$ cat src/rtl/data_bus_arbiter.sv
// Shares the single-port data RAM between the CPU data port and one auxiliary
// requester. The CPU wins by default; aux gets idle CPU cycles or a forced slot.
module data_bus_arbiter #(
    parameter int ADDR_WIDTH   = 16,
    parameter int STARVE_LIMIT = 4
) (
    input  logic                  clk,
    input  logic                  reset,
    input  logic [ADDR_WIDTH-1:0] cpu_addr,
    input  logic                  cpu_ren,
    input  logic                  cpu_wen,
    input  logic [7:0]            cpu_wdata,
    output logic [7:0]            cpu_rdata,
    output logic                  cpu_stall,
    input  logic                  aux_req,
    input  logic                  aux_we,
    input  logic [ADDR_WIDTH-1:0] aux_addr,
    input  logic [7:0]            aux_wdata,
    output logic                  aux_gnt,
    output logic                  aux_rvalid,
    output logic [7:0]            aux_rdata,
    output logic [ADDR_WIDTH-1:0] mem_addr,
    output logic                  mem_ren,
    output logic                  mem_wen,
    output logic [7:0]            mem_wdata,
    input  logic [7:0]            mem_rdata
);

    // A limit of 0 still needs a 1-bit counter; it simply sits at 0 and forces every slot.
    localparam int CNT_W = (STARVE_LIMIT < 1) ? 1 : $clog2(STARVE_LIMIT + 1);
    localparam logic [CNT_W-1:0] LIMIT = CNT_W'(STARVE_LIMIT);

    logic [CNT_W-1:0] r_starveCnt;
    logic             r_auxRvalid;
    logic             w_cpuAct;
    logic             w_force;
    logic             w_auxSel;

    assign w_cpuAct = cpu_ren | cpu_wen;
    assign w_force  = (r_starveCnt == LIMIT);
    assign w_auxSel = !reset && aux_req && (!w_cpuAct || w_force);

    always_comb begin
        mem_addr  = cpu_addr;
        mem_wdata = cpu_wdata;
        mem_ren   = cpu_ren;
        mem_wen   = cpu_wen;
        aux_gnt   = 1'b0;
        cpu_stall = 1'b0;
        if (w_auxSel) begin
            mem_addr  = aux_addr;
            mem_wdata = aux_wdata;
            mem_ren   = !aux_we;
            mem_wen   = aux_we;
            aux_gnt   = 1'b1;
            cpu_stall = w_cpuAct;
        end
        if (reset) begin
            mem_ren = 1'b0;
            mem_wen = 1'b0;
        end
    end

    // Counter only climbs while strictly below the limit, so it never overshoots.
    always_ff @(posedge clk) begin
        if (reset) begin
            r_starveCnt <= '0;
            r_auxRvalid <= 1'b0;
        end else begin
            r_auxRvalid <= w_auxSel & !aux_we;
            if (w_auxSel) begin
                r_starveCnt <= '0;
            end else if (aux_req && w_cpuAct && !w_force) begin
                r_starveCnt <= r_starveCnt + CNT_W'(1);
            end else if (!aux_req) begin
                r_starveCnt <= '0;
            end
        end
    end

    assign aux_rvalid = r_auxRvalid;
    assign aux_rdata  = mem_rdata;
    assign cpu_rdata  = mem_rdata;

endmodule

$ cat config.mk
export PLATFORM = asap7
export DESIGN_NAME = data_bus_arbiter
export DESIGN_NICKNAME = d
export VERILOG_FILES = /design/src/rtl/data_bus_arbiter.sv
export SDC_FILE = /design/constraint.sdc
export NUM_CORES = 1
export LEC_CHECK = 0
export BUFFER_PORTS_ARGS = -buffer_cell BUFx2_ASAP7_75t_R
export CAP_MARGIN = 20
export CORE_UTILIZATION = 30
export CORNER = TC
export CTS_CLUSTER_DIAMETER = 5
export DETAILED_ROUTE_END_ITERATION = 16
export PLACE_DENSITY = 0.75
export SYNTH_ARGS = -nofsm -noshare
export SYNTH_HDL_FRONTEND = slang
export SYNTH_SLANG_ARGS = --single-unit
$ cat constraint.sdc
# times in ps, capacitances in fF
create_clock -name clk -period 253 [get_ports clk]
set_input_delay 50.6 -clock clk [delete_from_list [all_inputs] [get_ports clk]]
set_output_delay 50.6 -clock clk [all_outputs]
set_load 3 [all_outputs]
======== Yosys cells after proc, flatten, opt, wreduce, memory -nomap -nowiden ========
Index checks and enable logic that the tools add are counted.
operators by class
  multiplexer cells ....................... 10
  shift-type cells ........................ 0
  equality and inequality tests ........... 2
  bitwise logic cells ..................... 2
  divide/modulo/power cells ............... 0
  $lt $le $gt $ge ......................... 0
  add/sub/neg operators ................... 1
  reductions and logical operators ........ 10
  multipliers ............................. 0
operator list
  cell                 count
  $mux 16              1
  $mux 8               1
  $mux 1               6
  $mux 3               2
  $logic_and 1x1->1    4
  $logic_not 1->1      4
  $add 3x1->3 const B  1
  $eq 3x3->1 const B   1
  $ne 2x1->1 const B   1
  $reduce_or 2->1      1
  $and 1x1->1          1
  $logic_or 1x1->1     1
  $or 1x1->1           1
storage, ports and cells
  flip-flop bits (word level) ............. 4
  memories ................................ 0
  logic and storage cells ................. 27
  output and inout bits ................... 45
  input port bits ......................... 62
  bits in latches ......................... 0
  memory bits (writable) .................. 0
  bits in read-only memories .............. 0

======== Logic depth before layout (Yosys ltp) ========
Gate-level depths: netlist (run 1).
  word-level depth ........................ 6
  mapped depth ............................ 5

======== Worst setup path after synthesis (run 1) ========
No wires, ideal clock.
  path type ............................... reg-to-output
  from .................................... reg r_starveCnt[0]
  to ...................................... out mem_addr[0]
  data arrival time ....................... 209.6 ps
  stages on the path, launching flop included .. 6
  setup slack ............................. -7.2 ps
  path buffers ............................ 1
  required time ........................... 202.4 ps
  cell sequence ........................... DFFHQNx1 > INVx2 > OA31x2 > NOR2x2 > BUFx6f > AO21x2
on the way
  longest elaborated chain between the ends .. 4
RTL lines
  what                    RTL line  text
  from (decl)             33        logic [CNT_W-1:0] r_starveCnt;
  from (signal assigned)  74        r_starveCnt <= r_starveCnt + CNT_W'(1);
  $eq 3x3->1              40        assign w_force = (r_starveCnt == LIMIT);
  $logic_or 1x1->1        41        assign w_auxSel = !reset && aux_req && (!w_cpuAct || w_force);
  $logic_and 1x1->1       41
  $mux 16                 50        if (w_auxSel) begin
  to (decl)               22        output logic [ADDR_WIDTH-1:0] mem_addr,
Every way passes these cells.

======== Worst setup path after layout (run 1) ========
  from .................................... reg r_starveCnt[1]
  to ...................................... out mem_wdata[0]
on the way
  longest elaborated chain between the ends .. 4
RTL lines
  what               RTL line  text
  $eq 3x3->1         40
  $logic_or 1x1->1   41
  $logic_and 1x1->1  41
  $mux 8             50
  to (decl)          25        output logic [7:0] mem_wdata,
Every way passes these cells.

==> results_tabular.tex, run 1 <==
\begin{tabular}{lr}
\hline
Metric & Value \\
\hline
\multicolumn{2}{l}{\textbf{Status}} \\
Result of the run & finished with violations \\
Failing checks & setup timing \\
\multicolumn{2}{l}{\textbf{STA}} \\
Post-layout min period & 290 ps \\
Maximum clock rate & 3450 MHz \\
Setup repair after global routing missed its margin & true \\
Final worst-path setup slack & -36.7 ps \\
Count of final setup violators & 28 \\
Worst rel slew slack & 0.896 \\
Setup TNS & -872 ps \\
Actual slew at the worst max-slew pin & 33.3 ps \\
Number of hold violations in the final report & 0 \\
Worst hold slack after final layout & 45.9 ps \\
Final max-slew violation count & 0 \\
Final clock period utilization by the worst path & 1.14 \\
Layout Skew & 1.23 ps \\
\multicolumn{2}{l}{\textbf{Clock tree}} \\
Clock insertion delay at the later pin of the skew report & 34 ps \\
Total clock sinks & 4 \\
CTS clock-pin slew for the worst setup and hold paths & 9 ps \\
TritonCTS clock tree & built \\
CTS buffer count & 3 \\
Clock tree root buffer cell & BUFx2\_ASAP7\_75t\_R \\
H-tree depth & 1 \\
Maximum clock insertion buffer count & 2 \\
Number of buffers inserted by hold repair at cts & 0 \\
\multicolumn{2}{l}{\textbf{Layout}} \\
Share of post-route cells with drive strength above 1 & 0.862 \\
Util after Layout & 0.596 \\
Fill cell total of the finished layout & 181 \\
Final-stage net count & 252 \\
Diode insertion count for antenna repair & 0 \\
Layout area overhead & 87.0\% \\
\multicolumn{2}{l}{\textbf{Worst setup path}} \\
Category of cells accounting for the largest share of critical-path delay & compound AO/OA/AOI/OAI gates \\
Data required time of the worst path & 202 ps \\
Type of origin of the critical path & register \\
Cell-by-cell listing of the critical path & INVx1, OA31x2, BUFx6f, OA21x2, AO21x2, BUFx6f \\
Delay contributed by the slowest stage of the critical path & 53 ps \\
Element type at the critical path end & output port \\
Worst Path Max Fanout & 17 \\
Worst EP arrival & 239 ps \\
Buffers and inverters on the worst path & 3 \\
Cell repeated most along the worst path & BUFx6f\_ASAP7\_75t\_R \\
Type of the worst setup path & register to output port \\
Worst-path cell with the longest stage delay & DFFHQNx1\_ASAP7\_75t\_R \\
\multicolumn{2}{l}{\textbf{Placement}} \\
Placer congestion estimate & 0.549 \\
Worst slack, placed & -30.2 ps \\
Port Buffer Count & 82 \\
Hpwl dp & 295 microns \\
\multicolumn{2}{l}{\textbf{Power}} \\
Standby leakage power & 0.0208 uW \\
Total design power & 120 uW \\
Internal power contribution & 81.5 uW \\
Share of total power consumed by net switching & 0.318 \\
Share of total power in the clock network & 0.158 \\
Worst IR drop on VDD & 0.00268 V \\
Ratio of total power to cell area & 6000 nW/um\^{}2 \\
Proportion of power drawn by combinational gates & 0.674 \\
P\_sw & 38.0 uW \\
Sequential Power Share & 0.168 \\
\multicolumn{2}{l}{\textbf{Yosys}} \\
Syn Area/Cell & 0.104 sq um \\
Yosys warns & 1 \\
Fraction of the yosys area taken by sequential cells & 0.110 \\
Seq cells post-synth & 4 \\
Cell variety after synth & 25 \\
Net count after synthesis & 164 \\
Post-Syn Instances & 102 \\
Cell area after technology mapping & 10.6 sq um \\
\multicolumn{2}{l}{\textbf{Floorplan}} \\
Die Footprint & 63.3 sq um \\
Die Y-Extent & 7.96 microns \\
Floorplan die width & 7.96 microns \\
Effective utilization at floorplan & 0.319 \\
Total I/O pin count & 107 \\
Number of standard-cell rows in the floorplan & 21 \\
Core box area & 33.4 sq um \\
\multicolumn{2}{l}{\textbf{Routing}} \\
Post-detailed-route via-to-cell ratio & 5.40 \\
Routed len/inst & 1.53 microns \\
Length of the first detailed-routing pass in iterations & 3 \\
Count of antenna-violating nets left after detailed routing & 0 \\
Vias & 1241 \\
Aggregate routed wire length & 352 microns \\
Number of violations reported at the end of detailed-routing iteration 0 & 4 \\
Remaining design rule violation count & 0 \\
\multicolumn{2}{l}{\textbf{GRT}} \\
Global-route wire length before repair & 531 microns \\
Overall track demand over capacity in global routing & 0.0686 \\
Overflow after GRT & 0 \\
Pin count of the biggest net entering global routing & 19 \\
Via count of the first global-routing pass & 1267 \\
\multicolumn{2}{l}{\textbf{Flow run}} \\
Max capacitance violation total & 0 \\
\multicolumn{2}{l}{\textbf{Hold path}} \\
Worst hold path type & input pin to register \\
\hline
\end{tabular}
==> final cells by class <==
class	count	area, sq um	area share
timing repair buffer	105	9.68	0.486
inverter	8	0.365	0.0183
multi-input combinational	68	7.25	0.364
tap	42	1.22	0.0615
clock buffer	3	0.219	0.0110
sequential	4	1.17	0.0586
==> worst min-delay path, cell delays in order <==
cell	delay, ps
BUFx2_ASAP7_75t_R	14
INVx1_ASAP7_75t_R	9
AND2x4_ASAP7_75t_R	19
==> power groups by stage <==
stage / registers [uW] / logic (uW) / clock network (uW)
after floorplan: 20.7 / 47.0 / 0
after global placement: 20.5 / 67.1 / 0
after detailed placement: 20.5 / 67.8 / 0
after CTS: 20.1 / 75.9 / 19.3
after global routing: 20.1 / 83.3 / 20.8
final: 20.1 / 80.5 / 18.9
==> placed cells by master (no fill, tap or decap), types with 2 or more instances in the layout <==
cell type	synthesis	layout
BUFx2_ASAP7_75t_R	16	57
BUFx3_ASAP7_75t_R	2	29
OA21x2_ASAP7_75t_R	25	25
BUFx6f_ASAP7_75t_R	1	22
AO21x2_ASAP7_75t_R	18	18
INVx1_ASAP7_75t_R	7	7
AO21x1_ASAP7_75t_R	7	7
DFFHQNx1_ASAP7_75t_R	4	4
AND3x1_ASAP7_75t_R	4	3
NAND2x1_ASAP7_75t_R	2	2
==> metrics by stage <==
| step | area [sq um] | cells |
|---|---|---|
| floorplan | 10.6 | 102 |
| global placement | 17.2 | 217 |
| detailed placement | 17.2 | 217 |
| CTS | 18.9 | 225 |
| global route | 19.9 | 230 |
| finish | 19.9 | 230 |
==> path summary, 6_finish.rpt <==
path | from | end | slack (ps) | depth (start not counted)
worst max-delay path | r_starveCnt[1]$_SDFFE_PP0P_ | mem_wdata[0] | -37 | 6
worst min-delay path | aux_we | aux_rvalid$_SDFF_PP0_ | 46 | 3
worst max register to register | r_starveCnt[0]$_SDFFE_PP0P_ | r_starveCnt[1]$_SDFFE_PP0P_ | 58 | 5
worst min register to register | r_starveCnt[0]$_SDFFE_PP0P_ | r_starveCnt[0]$_SDFFE_PP0P_ | 97 | 3
==> layer usage <==
metal | wire [microns] | vias up | GRT usage | share of wire
M2 | 97 | 559 | 0.108 | 0.28
M5 | 33 | 3 | 0.0446 | 0.094
M6 | 0 | 0 | 0.00106 | 0
M3 | 150 | 107 | 0.130 | 0.43
M1 | - | 512 | - | -
M7 | 0 | - | 0 | 0
M4 | 70 | 60 | 0.0574 | 0.20
==> what timing repair did <==
action	4_1_cts	5_1_grt
endpoints found under the setup margin	28	27
hold endpoints to repair	0	0
pin swaps	18	1
setup buffers	5	5
gates resized for setup	35	16
==> cells by family after synthesis <==
group	count (synthesis)	share of synthesized area
compound gates	54	0.523
buf+inv	30	0.221
simple gates	12	0.116
flops	4	0.110
xor+xnor	2	0.0301
==> sequential cells by signal (all words and copies together), names as in the netlist <==
| name | flops |
|---|---|
| r_starveCnt | 3 |
| aux_rvalid | 1 |
==> cells in the mapped netlist <==
master | number | area, sq um
AND2x2_ASAP7_75t_R | 1 | 0.0875
AND2x4_ASAP7_75t_R | 1 | 0.146
AND3x1_ASAP7_75t_R | 4 | 0.350
AND4x1_ASAP7_75t_R | 1 | 0.102
AO21x1_ASAP7_75t_R | 7 | 0.612
AO21x2_ASAP7_75t_R | 18 | 1.84
AO32x1_ASAP7_75t_R | 1 | 0.117
AOI21x1_ASAP7_75t_R | 1 | 0.117
BUFx12f_ASAP7_75t_R | 1 | 0.262
BUFx2_ASAP7_75t_R | 16 | 1.17
BUFx3_ASAP7_75t_R | 2 | 0.175
BUFx4f_ASAP7_75t_R | 2 | 0.233
BUFx6f_ASAP7_75t_R | 1 | 0.146
DFFHQNx1_ASAP7_75t_R | 4 | 1.17
INVx1_ASAP7_75t_R | 7 | 0.306
INVx2_ASAP7_75t_R | 1 | 0.0583
NAND2x1_ASAP7_75t_R | 2 | 0.175
NAND2x2_ASAP7_75t_R | 1 | 0.146
NOR2x2_ASAP7_75t_R | 1 | 0.146
OA211x2_ASAP7_75t_R | 1 | 0.117
OA21x2_ASAP7_75t_R | 25 | 2.55
OA31x2_ASAP7_75t_R | 1 | 0.219
OR2x2_ASAP7_75t_R | 1 | 0.0875
XNOR2x2_ASAP7_75t_R | 1 | 0.160
XOR2x2_ASAP7_75t_R | 1 | 0.160
(Power assumes the default switching activity.)
==> run 2, diff against run 1 <==
- ABC_AREA: default -> 1
- PLACE_DENSITY: 0.75 -> 0.68
==> run 2 against run 1 <==
Effect of this change: the run still ends with setup timing unresolved; critical path depth is the same; worst hold slack improved by 6.6 ps; clock skew increased by 0.18 ps; largest power group unchanged.
==> results_tabular.tex, run 2 <==
\begin{tabular}{lr}
\hline
Metric & Value \\
\hline
\multicolumn{2}{l}{\textbf{Status}} \\
Result of the run & finished with violations \\
Failing checks & setup timing \\
\multicolumn{2}{l}{\textbf{Routing}} \\
Routed len/inst & 1.33 microns (-13\%) \\
Count of antenna-violating nets left after detailed routing & 0 (unchanged) \\
Length of the first detailed-routing pass in iterations & 2 (-1) \\
Number of violations reported at the end of detailed-routing iteration 0 & 9 (+5) \\
Remaining design rule violation count & 0 (unchanged) \\
Vias & 1345 (+8.4\%) \\
Post-detailed-route via-to-cell ratio & 5.17 (-4.1\%) \\
Aggregate routed wire length & 346 microns (-1.7\%) \\
\multicolumn{2}{l}{\textbf{Placement}} \\
Port Buffer Count & 82 (unchanged) \\
Placer congestion estimate & 0.506 (-7.8\%) \\
Number of instances in the placed design & 255 (+18\%) \\
Hpwl dp & 308 microns (+4.4\%) \\
\multicolumn{2}{l}{\textbf{STA}} \\
Post-layout min period & 288 ps (-1.53 ps) \\
Final worst-path setup slack & -35.1 ps (+1.53 ps) \\
Actual slew at the worst max-slew pin & 57.1 ps (+23.8 ps) \\
Worst hold slack after final layout & 52.5 ps (+6.62 ps) \\
Final clock period utilization by the worst path & 1.14 (-0.00606) \\
Final max-slew violation count & 0 (unchanged) \\
Count of final setup violators & 28 (unchanged) \\
Worst rel slew slack & 0.821 (-0.0745) \\
Layout Skew & 1.40 ps (+0.177 ps) \\
Maximum clock rate & 3470 MHz (+0.53\%) \\
Number of hold violations in the final report & 0 (unchanged) \\
Setup repair after global routing missed its margin & true \\
\multicolumn{2}{l}{\textbf{Yosys}} \\
Most instantiated library cell after synthesis & INVx1\_ASAP7\_75t\_R \\
Fraction of the yosys area taken by sequential cells & 0.0826 (-0.0269) \\
Net count after synthesis & 193 (+18\%) \\
Cell area after technology mapping & 14.1 sq um (+33\%) \\
Seq cells post-synth & 4 (unchanged) \\
Most instantiated flip-flop cell in the synthesis netlist & DFFHQNx1\_ASAP7\_75t\_R \\
Synth area leader & NAND3x1\_ASAP7\_75t\_R \\
Syn Area/Cell & 0.108 sq um (+3.2\%) \\
Synth top cells by count & 32 x INVx1\_ASAP7\_75t\_R, 29 x OAI21x1\_ASAP7\_75t\_R, 28 x NAND3x1\_ASAP7\_75t\_R \\
Share of Yosys cell area claimed by the top area cell type & 0.318 (+0.0785) \\
Cell variety after synth & 16 (-36\%) \\
Post-Syn Instances & 131 (+28\%) \\
Dominant cells by area after synthesis & NAND3x1\_ASAP7\_75t\_R 32\%, OAI21x1\_ASAP7\_75t\_R 24\%, INVx1\_ASAP7\_75t\_R 9.9\% \\
Fraction of registers with async set or reset after synthesis & 0 (unchanged) \\
Yosys warns & 1 (unchanged) \\
\multicolumn{2}{l}{\textbf{Worst setup path}} \\
Type of origin of the critical path & register \\
Worst-path cell with the longest stage delay & DFFHQNx1\_ASAP7\_75t\_R \\
Cell repeated most along the worst path & OAI21x1\_ASAP7\_75t\_R \\
Worst Path Max Fanout & 7 (-10) \\
Data required time of the worst path & 202 ps (about the same) \\
Type of the worst setup path & register to output port \\
Element type at the critical path end & output port \\
Worst EP arrival & 238 ps (-2 ps) \\
Delay contributed by the slowest stage of the critical path & 53 ps (about the same) \\
Buffers and inverters on the worst path & 2 (-1) \\
Category of cells accounting for the largest share of critical-path delay & buffers and inverters \\
Cell-by-cell listing of the critical path & NAND2x1, OAI21x1, BUFx3, NAND3x1, OAI21x1, BUFx2 \\
\multicolumn{2}{l}{\textbf{GRT}} \\
Overall track demand over capacity in global routing & 0.0565 (-0.0121) \\
Overflow after GRT & 0 (unchanged) \\
Global-route wire length before repair & 567 microns (+6.8\%) \\
Pin count of the biggest net entering global routing & 26 (+7) \\
Via count of the first global-routing pass & 1388 (+9.6\%) \\
\multicolumn{2}{l}{\textbf{Floorplan}} \\
Floorplan die width & 8.86 microns (+11\%) \\
Number of standard-cell rows in the floorplan & 25 (+19\%) \\
Core box area & 45.9 sq um (+38\%) \\
Total I/O pin count & 107 (unchanged) \\
Effective utilization at floorplan & 0.307 (-0.0116) \\
Die Footprint & 78.5 sq um (+24\%) \\
Die Y-Extent & 8.86 microns (+11\%) \\
\multicolumn{2}{l}{\textbf{Layout}} \\
Share of post-route cells with drive strength above 1 & 0.514 (-0.347) \\
Highest-count cells in the layout ignoring fill and taps & 65 x BUFx2\_ASAP7\_75t\_R, 33 x BUFx3\_ASAP7\_75t\_R, 32 x INVx1\_ASAP7\_75t\_R, 29 x OAI21x1\_ASAP7\_75t\_R, 28 x NAND3x1\_ASAP7\_75t\_R \\
Final-stage net count & 274 (+8.7\%) \\
Register with the most flip-flops & r\_starveCnt \\
Layout area overhead & 53.2\% \\
Flip-flop count of the largest register, all copies and words added & 3 (unchanged) \\
Most common library cell in the layout ignoring fill and taps & BUFx2\_ASAP7\_75t\_R \\
Diode insertion count for antenna repair & 0 (unchanged) \\
Count of non-filler cells in the finished layout & 260 (+13\%) \\
\multicolumn{2}{l}{\textbf{Clock tree}} \\
Clock tree root buffer cell & BUFx2\_ASAP7\_75t\_R \\
Clock insertion delay at the later pin of the skew report & 34 ps (about the same) \\
CTS clock-pin slew for the worst setup and hold paths & 9 ps (about the same) \\
Number of buffers inserted by hold repair at cts & 0 (unchanged) \\
CTS buffer count & 3 (unchanged) \\
Total clock sinks & 4 (unchanged) \\
TritonCTS clock tree & built \\
H-tree depth & 1 (unchanged) \\
Maximum clock insertion buffer count & 2 (unchanged) \\
\multicolumn{2}{l}{\textbf{Power}} \\
Worst IR drop on VDD & 0.000720 V (-73\%) \\
Ratio of total power to cell area & 5070 nW/um\^{}2 (-16\%) \\
Standby leakage power & 0.0179 uW (-14\%) \\
\multicolumn{2}{l}{\textbf{Flow run}} \\
Max capacitance violation total & 0 (unchanged) \\
\multicolumn{2}{l}{\textbf{Hold path}} \\
Worst hold path type & input pin to register \\
\hline
\end{tabular}
[run 2: cell types whose count changed after synthesis, sizes merged, moves of 4 or more]
cell   delta
AO21     -25
AND3      -4
INV      +27
NOR2      +5
OAI21    +29
OA21     -25
NAND3    +28
[run 2: final cells by class]
| cell class | count | area (sq um) |
|---|---|---|
| multi-input cells | 69 | 9.16 |
| fillers | 277 | 24.3 |
| clock buffers | 3 | 0.219 |
| well taps | 50 | 1.46 |
| inverters | 35 | 1.63 |
| flip-flops and latches | 4 | 1.17 |
| repair buffers | 99 | 7.99 |
[run 2: logic make-up (layout without fill, tap and decap cells)]
logic type | count (synthesis) | in the layout | synth area share
buffers and inverters | 58 | 137 | 0.269
and+or+nand+nor | 39 | 39 | 0.401
AOI/OAI and AO/OA | 30 | 30 | 0.248
DFF | 4 | 4 | 0.0826
[run 2: per-stage QoR]
step / power [uW] / utilization / area, sq um / worst slack, ps / TNS [ps]
2_1_floorplan: 64.8 / - / 14.1 / 3.40 / 0
3_3_place_gp: 87.4 / 0.455 / 20.9 / -14.1 / -345
3_5_place_dp: 87.8 / 0.455 / 20.9 / -16.6 / -400
4_1_cts: 110 / 0.469 / 21.5 / -36.1 / -922
5_1_grt: 114 / 0.471 / 21.6 / -45.7 / -1184
6_report: 110 / 0.471 / 21.6 / -35.1 / -869
[run 2: final timing paths]
path / depth (start not counted) / end / startpoint / slack (ps)
worst min-delay path: 3 / r_starveCnt[1]$_SDFFE_PP0P_ / reset / 53
worst max-delay path: 6 / mem_addr[10] / r_starveCnt[0]$_SDFFE_PP0P_ / -35
worst min register to register: 2 / r_starveCnt[0]$_SDFFE_PP0P_ / r_starveCnt[0]$_SDFFE_PP0P_ / 77
worst max register to register: 5 / aux_rvalid$_SDFF_PP0_ / r_starveCnt[1]$_SDFFE_PP0P_ / 75
[run 2: timing repair]
action,4_1_cts,5_1_grt
gates resized for setup,22,1
setup buffers,0,1
hold endpoints to repair,0,0
cloned,1,0
endpoints found under the setup margin,28,28
[run 2: tightest hold or removal path, cell delays in order]
cell                delay, ps
BUFx2_ASAP7_75t_R          16
INVx1_ASAP7_75t_R          12
AND4x1_ASAP7_75t_R         19
[run 2: where the power goes]
group	internal [uW]	total [uW]	switching, uW
combinational	33.3	70.5	37.2
clock	11.9	19.2	7.32
sequential	19.6	19.8	0.280
total	64.7	110	44.8
[run 2: per-layer routing]
| metal | GRT usage | vias to the layer above | wire (microns) |
|---|---|---|---|
| M2 | 0.103 | 626 | 112 |
| M1 | - | 555 | - |
| M4 | 0.0307 | 66 | 47 |
| M5 | 0.0460 | 6 | 46 |
| M7 | 0 | - | 0 |
| M6 | 0.00173 | 0 | 0 |
| M3 | 0.100 | 92 | 139 |
==> run 3, diff against run 2 <==
--- a/config.mk
+++ b/config.mk
@@ -11,4 +11,5 @@
 export CORE_UTILIZATION = 30
 export CORNER = TC
+export CTS_BUF_LIST = BUFx2_ASAP7_75t_R BUFx4_ASAP7_75t_R BUFx8_ASAP7_75t_R
 export CTS_CLUSTER_DIAMETER = 5
 export DETAILED_ROUTE_END_ITERATION = 16
==> constraint.sdc (replaced) <==
# times in ps, capacitances in fF
create_clock -name clk -period 253 [get_ports clk]
set_input_delay 25.3 -clock clk [delete_from_list [all_inputs] [get_ports clk]]
set_output_delay 25.3 -clock clk [all_outputs]
set_load 3 [all_outputs]
==> run 3 against run 2 <==
Effect of this change: clock skew fell by 0.33 ps; the flow still finishes with violations (setup timing); cell area is 0.34% higher; via count down 2.1%; largest cell class unchanged.
==> results_tabular.tex, run 3 (same netlist as run 2, synthesis figures left out) <==
\begin{tabular}{lr}
\hline
Metric & Value \\
\hline
\multicolumn{2}{l}{\textbf{Layout}} \\
Layout area overhead & 53.7\% \\
Share of post-route cells with drive strength above 1 & 0.519 (+0.00513) \\
Most common library cell in the layout ignoring fill and taps & BUFx2\_ASAP7\_75t\_R \\
Register with the most flip-flops & r\_starveCnt \\
Final-stage net count & 270 (-1.5\%) \\
Flip-flop count of the largest register, all copies and words added & 3 (unchanged) \\
Diode insertion count for antenna repair & 0 (unchanged) \\
Count of non-filler cells in the finished layout & 256 (-1.5\%) \\
Highest-count cells in the layout ignoring fill and taps & 71 x BUFx2\_ASAP7\_75t\_R, 32 x INVx1\_ASAP7\_75t\_R, 29 x OAI21x1\_ASAP7\_75t\_R, 25 x NAND3x1\_ASAP7\_75t\_R, 18 x BUFx3\_ASAP7\_75t\_R \\
\multicolumn{2}{l}{\textbf{Power}} \\
Worst IR drop on VDD & 0.00102 V (+42\%) \\
Ratio of total power to cell area & 4990 nW/um\^{}2 (-1.5\%) \\
Total design power & 108 uW (-1.2\%) \\
Standby leakage power & 0.0180 uW (+0.26\%) \\
\multicolumn{2}{l}{\textbf{Floorplan}} \\
Die Y-Extent & 8.86 microns (unchanged) \\
Total I/O pin count & 107 (unchanged) \\
Number of standard-cell rows in the floorplan & 25 (unchanged) \\
Die Footprint & 78.5 sq um (unchanged) \\
Effective utilization at floorplan & 0.307 (unchanged) \\
Floorplan die width & 8.86 microns (unchanged) \\
Core box area & 45.9 sq um (unchanged) \\
\multicolumn{2}{l}{\textbf{Clock tree}} \\
TritonCTS clock tree & built \\
Maximum clock insertion buffer count & 2 (unchanged) \\
Total clock sinks & 4 (unchanged) \\
Clock tree root buffer cell & BUFx2\_ASAP7\_75t\_R \\
Clock insertion delay at the later pin of the skew report & 34 ps (about the same) \\
CTS buffer count & 3 (unchanged) \\
CTS clock-pin slew for the worst setup and hold paths & 9 ps (about the same) \\
H-tree depth & 1 (unchanged) \\
\multicolumn{2}{l}{\textbf{Worst setup path}} \\
Worst-path cell with the longest stage delay & DFFHQNx1\_ASAP7\_75t\_R \\
Worst Path Max Fanout & 6 (-1) \\
Category of cells accounting for the largest share of critical-path delay & buffers and inverters \\
Data required time of the worst path & 228 ps (+25 ps) \\
Type of origin of the critical path & register \\
Buffers and inverters on the worst path & 3 (+1) \\
Worst EP arrival & 238 ps (about the same) \\
Worst-case register-to-register setup slack & 70 ps (-5 ps) \\
Delay contributed by the slowest stage of the critical path & 53 ps (about the same) \\
Type of the worst setup path & register to output port \\
Element type at the critical path end & output port \\
Cell-by-cell listing of the critical path & NAND2x1, OAI21x1, BUFx6f, BUFx6f, NAND3x1, OAI21x1, BUFx2 \\
\multicolumn{2}{l}{\textbf{STA}} \\
Count of final setup violators & 27 (-3.6\%) \\
Setup TNS & -192 ps (+677 ps) \\
Number of hold violations in the final report & 0 (unchanged) \\
Final worst-path setup slack & -10.4 ps (+24.7 ps) \\
Post-layout min period & 263 ps (-24.7 ps) \\
Actual slew at the worst max-slew pin & 75.2 ps (+18.0 ps) \\
Worst rel slew slack & 0.765 (-0.0564) \\
Final clock period utilization by the worst path & 1.04 (-0.0977) \\
Layout Skew & 1.07 ps (-0.332 ps) \\
Maximum clock rate & 3800 MHz (+9.4\%) \\
Setup repair after global routing missed its margin & true \\
Final max-slew violation count & 0 (unchanged) \\
\multicolumn{2}{l}{\textbf{GRT}} \\
Pin count of the biggest net entering global routing & 16 (-38\%) \\
Via count of the first global-routing pass & 1340 (-3.5\%) \\
Global-route wire length before repair & 586 microns (+3.4\%) \\
Overall track demand over capacity in global routing & 0.0584 (+0.00194) \\
Overflow after GRT & 0 (unchanged) \\
\multicolumn{2}{l}{\textbf{Routing}} \\
Number of violations reported at the end of detailed-routing iteration 0 & 9 (unchanged) \\
Routed len/inst & 1.41 microns (+6.3\%) \\
Aggregate routed wire length & 362 microns (+4.6\%) \\
Length of the first detailed-routing pass in iterations & 3 (+1) \\
Post-detailed-route via-to-cell ratio & 5.14 (-0.55\%) \\
Vias & 1317 (-2.1\%) \\
Count of antenna-violating nets left after detailed routing & 0 (unchanged) \\
Remaining design rule violation count & 0 (unchanged) \\
\multicolumn{2}{l}{\textbf{Placement}} \\
Hpwl dp & 295 microns (-4.1\%) \\
Port Buffer Count & 82 (unchanged) \\
Placer congestion estimate & 0.502 (-0.75\%) \\
Number of instances in the placed design & 244 (-4.3\%) \\
\multicolumn{2}{l}{\textbf{Flow run}} \\
Max capacitance violation total & 0 (unchanged) \\
\multicolumn{2}{l}{\textbf{Hold path}} \\
Worst hold path type & input pin to register \\
\multicolumn{2}{l}{\textbf{Status}} \\
Result of the run & finished with violations \\
Failing checks & setup timing \\
\hline
\end{tabular}
## run 3: cell types whose count changed in the layout (fill, tap and decap cells not counted), sizes merged
cell | before | now
BUF | 102 | 95
INV | 35 | 38
## run 3: area by class of cell
cell class / count / area (sq um)
repair buffers: 92 / 7.41
flip-flops and latches: 4 / 1.17
fillers: 260 / 24.2
clock buffers: 3 / 0.219
well taps: 50 / 1.46
inverters: 35 / 1.63
multi-input cells: 69 / 9.55
repair inverters: 3 / 0.262
## run 3: per-stage QoR
stage	utilization	setup slack [ps]	area, sq um	hold slack (ps)
after floorplan	-	28.7	14.1	28.1
after global placement	0.432	18.0	19.8	50.7
after detailed placement	0.432	17.7	19.8	50.7
after CTS	0.467	-10.0	21.4	17.2
after global routing	0.472	-19.1	21.7	17.2
final	0.472	-10.4	21.7	16.8
## run 3: path summary, 6_finish.rpt
| kind | from | end | depth (start not counted) |
|---|---|---|---|
| hold / removal | aux_req | r_starveCnt[1]$_SDFFE_PP0P_ | 2 |
| setup / recovery | r_starveCnt[1]$_SDFFE_PP0P_ | mem_addr[10] | 7 |
| hold reg to reg | r_starveCnt[0]$_SDFFE_PP0P_ | r_starveCnt[0]$_SDFFE_PP0P_ | 2 |
| setup reg to reg | r_starveCnt[0]$_SDFFE_PP0P_ | aux_rvalid$_SDFF_PP0_ | 6 |
## run 3: per-layer routing
| metal | wire length, microns | up-vias | part of all wire | GRT usage |
|---|---|---|---|---|
| M1 | - | 544 | - | - |
| M2 | 119 | 611 | 0.33 | 0.116 |
| M3 | 155 | 91 | 0.43 | 0.106 |
| M4 | 44 | 65 | 0.12 | 0.0285 |
| M5 | 41 | 6 | 0.11 | 0.0360 |
| M6 | 0 | 0 | 0 | 0.00173 |
| M7 | 0 | - | 0 | 0 |
## run 3: timing repair
action                     4_1_cts  5_1_grt
setup endpoints to repair       27       28
cloned                           5        0
resized for setup               22        7
pin swaps                        3        0
hold buffers                     0        0
setup buffers                    4        0
## run 3: worst register-to-register path, stage delays in order, from the launching register on
cell and delay [ps]:
DFFHQNx1_ASAP7_75t_R 55, NAND2x1_ASAP7_75t_R 16, OAI21x1_ASAP7_75t_R 25, BUFx6f_ASAP7_75t_R 26, BUFx6f_ASAP7_75t_R 22, NAND3x2_ASAP7_75t_R 16, INVx1_ASAP7_75t_R 10
## run 3: power by group
part | internal, uW | switching, uW | leakage (uW)
sequential | 19.6 | 0.283 | 0.000884
clock | 11.9 | 6.74 | 0.000205
combinational | 31.4 | 38.4 | 0.0169
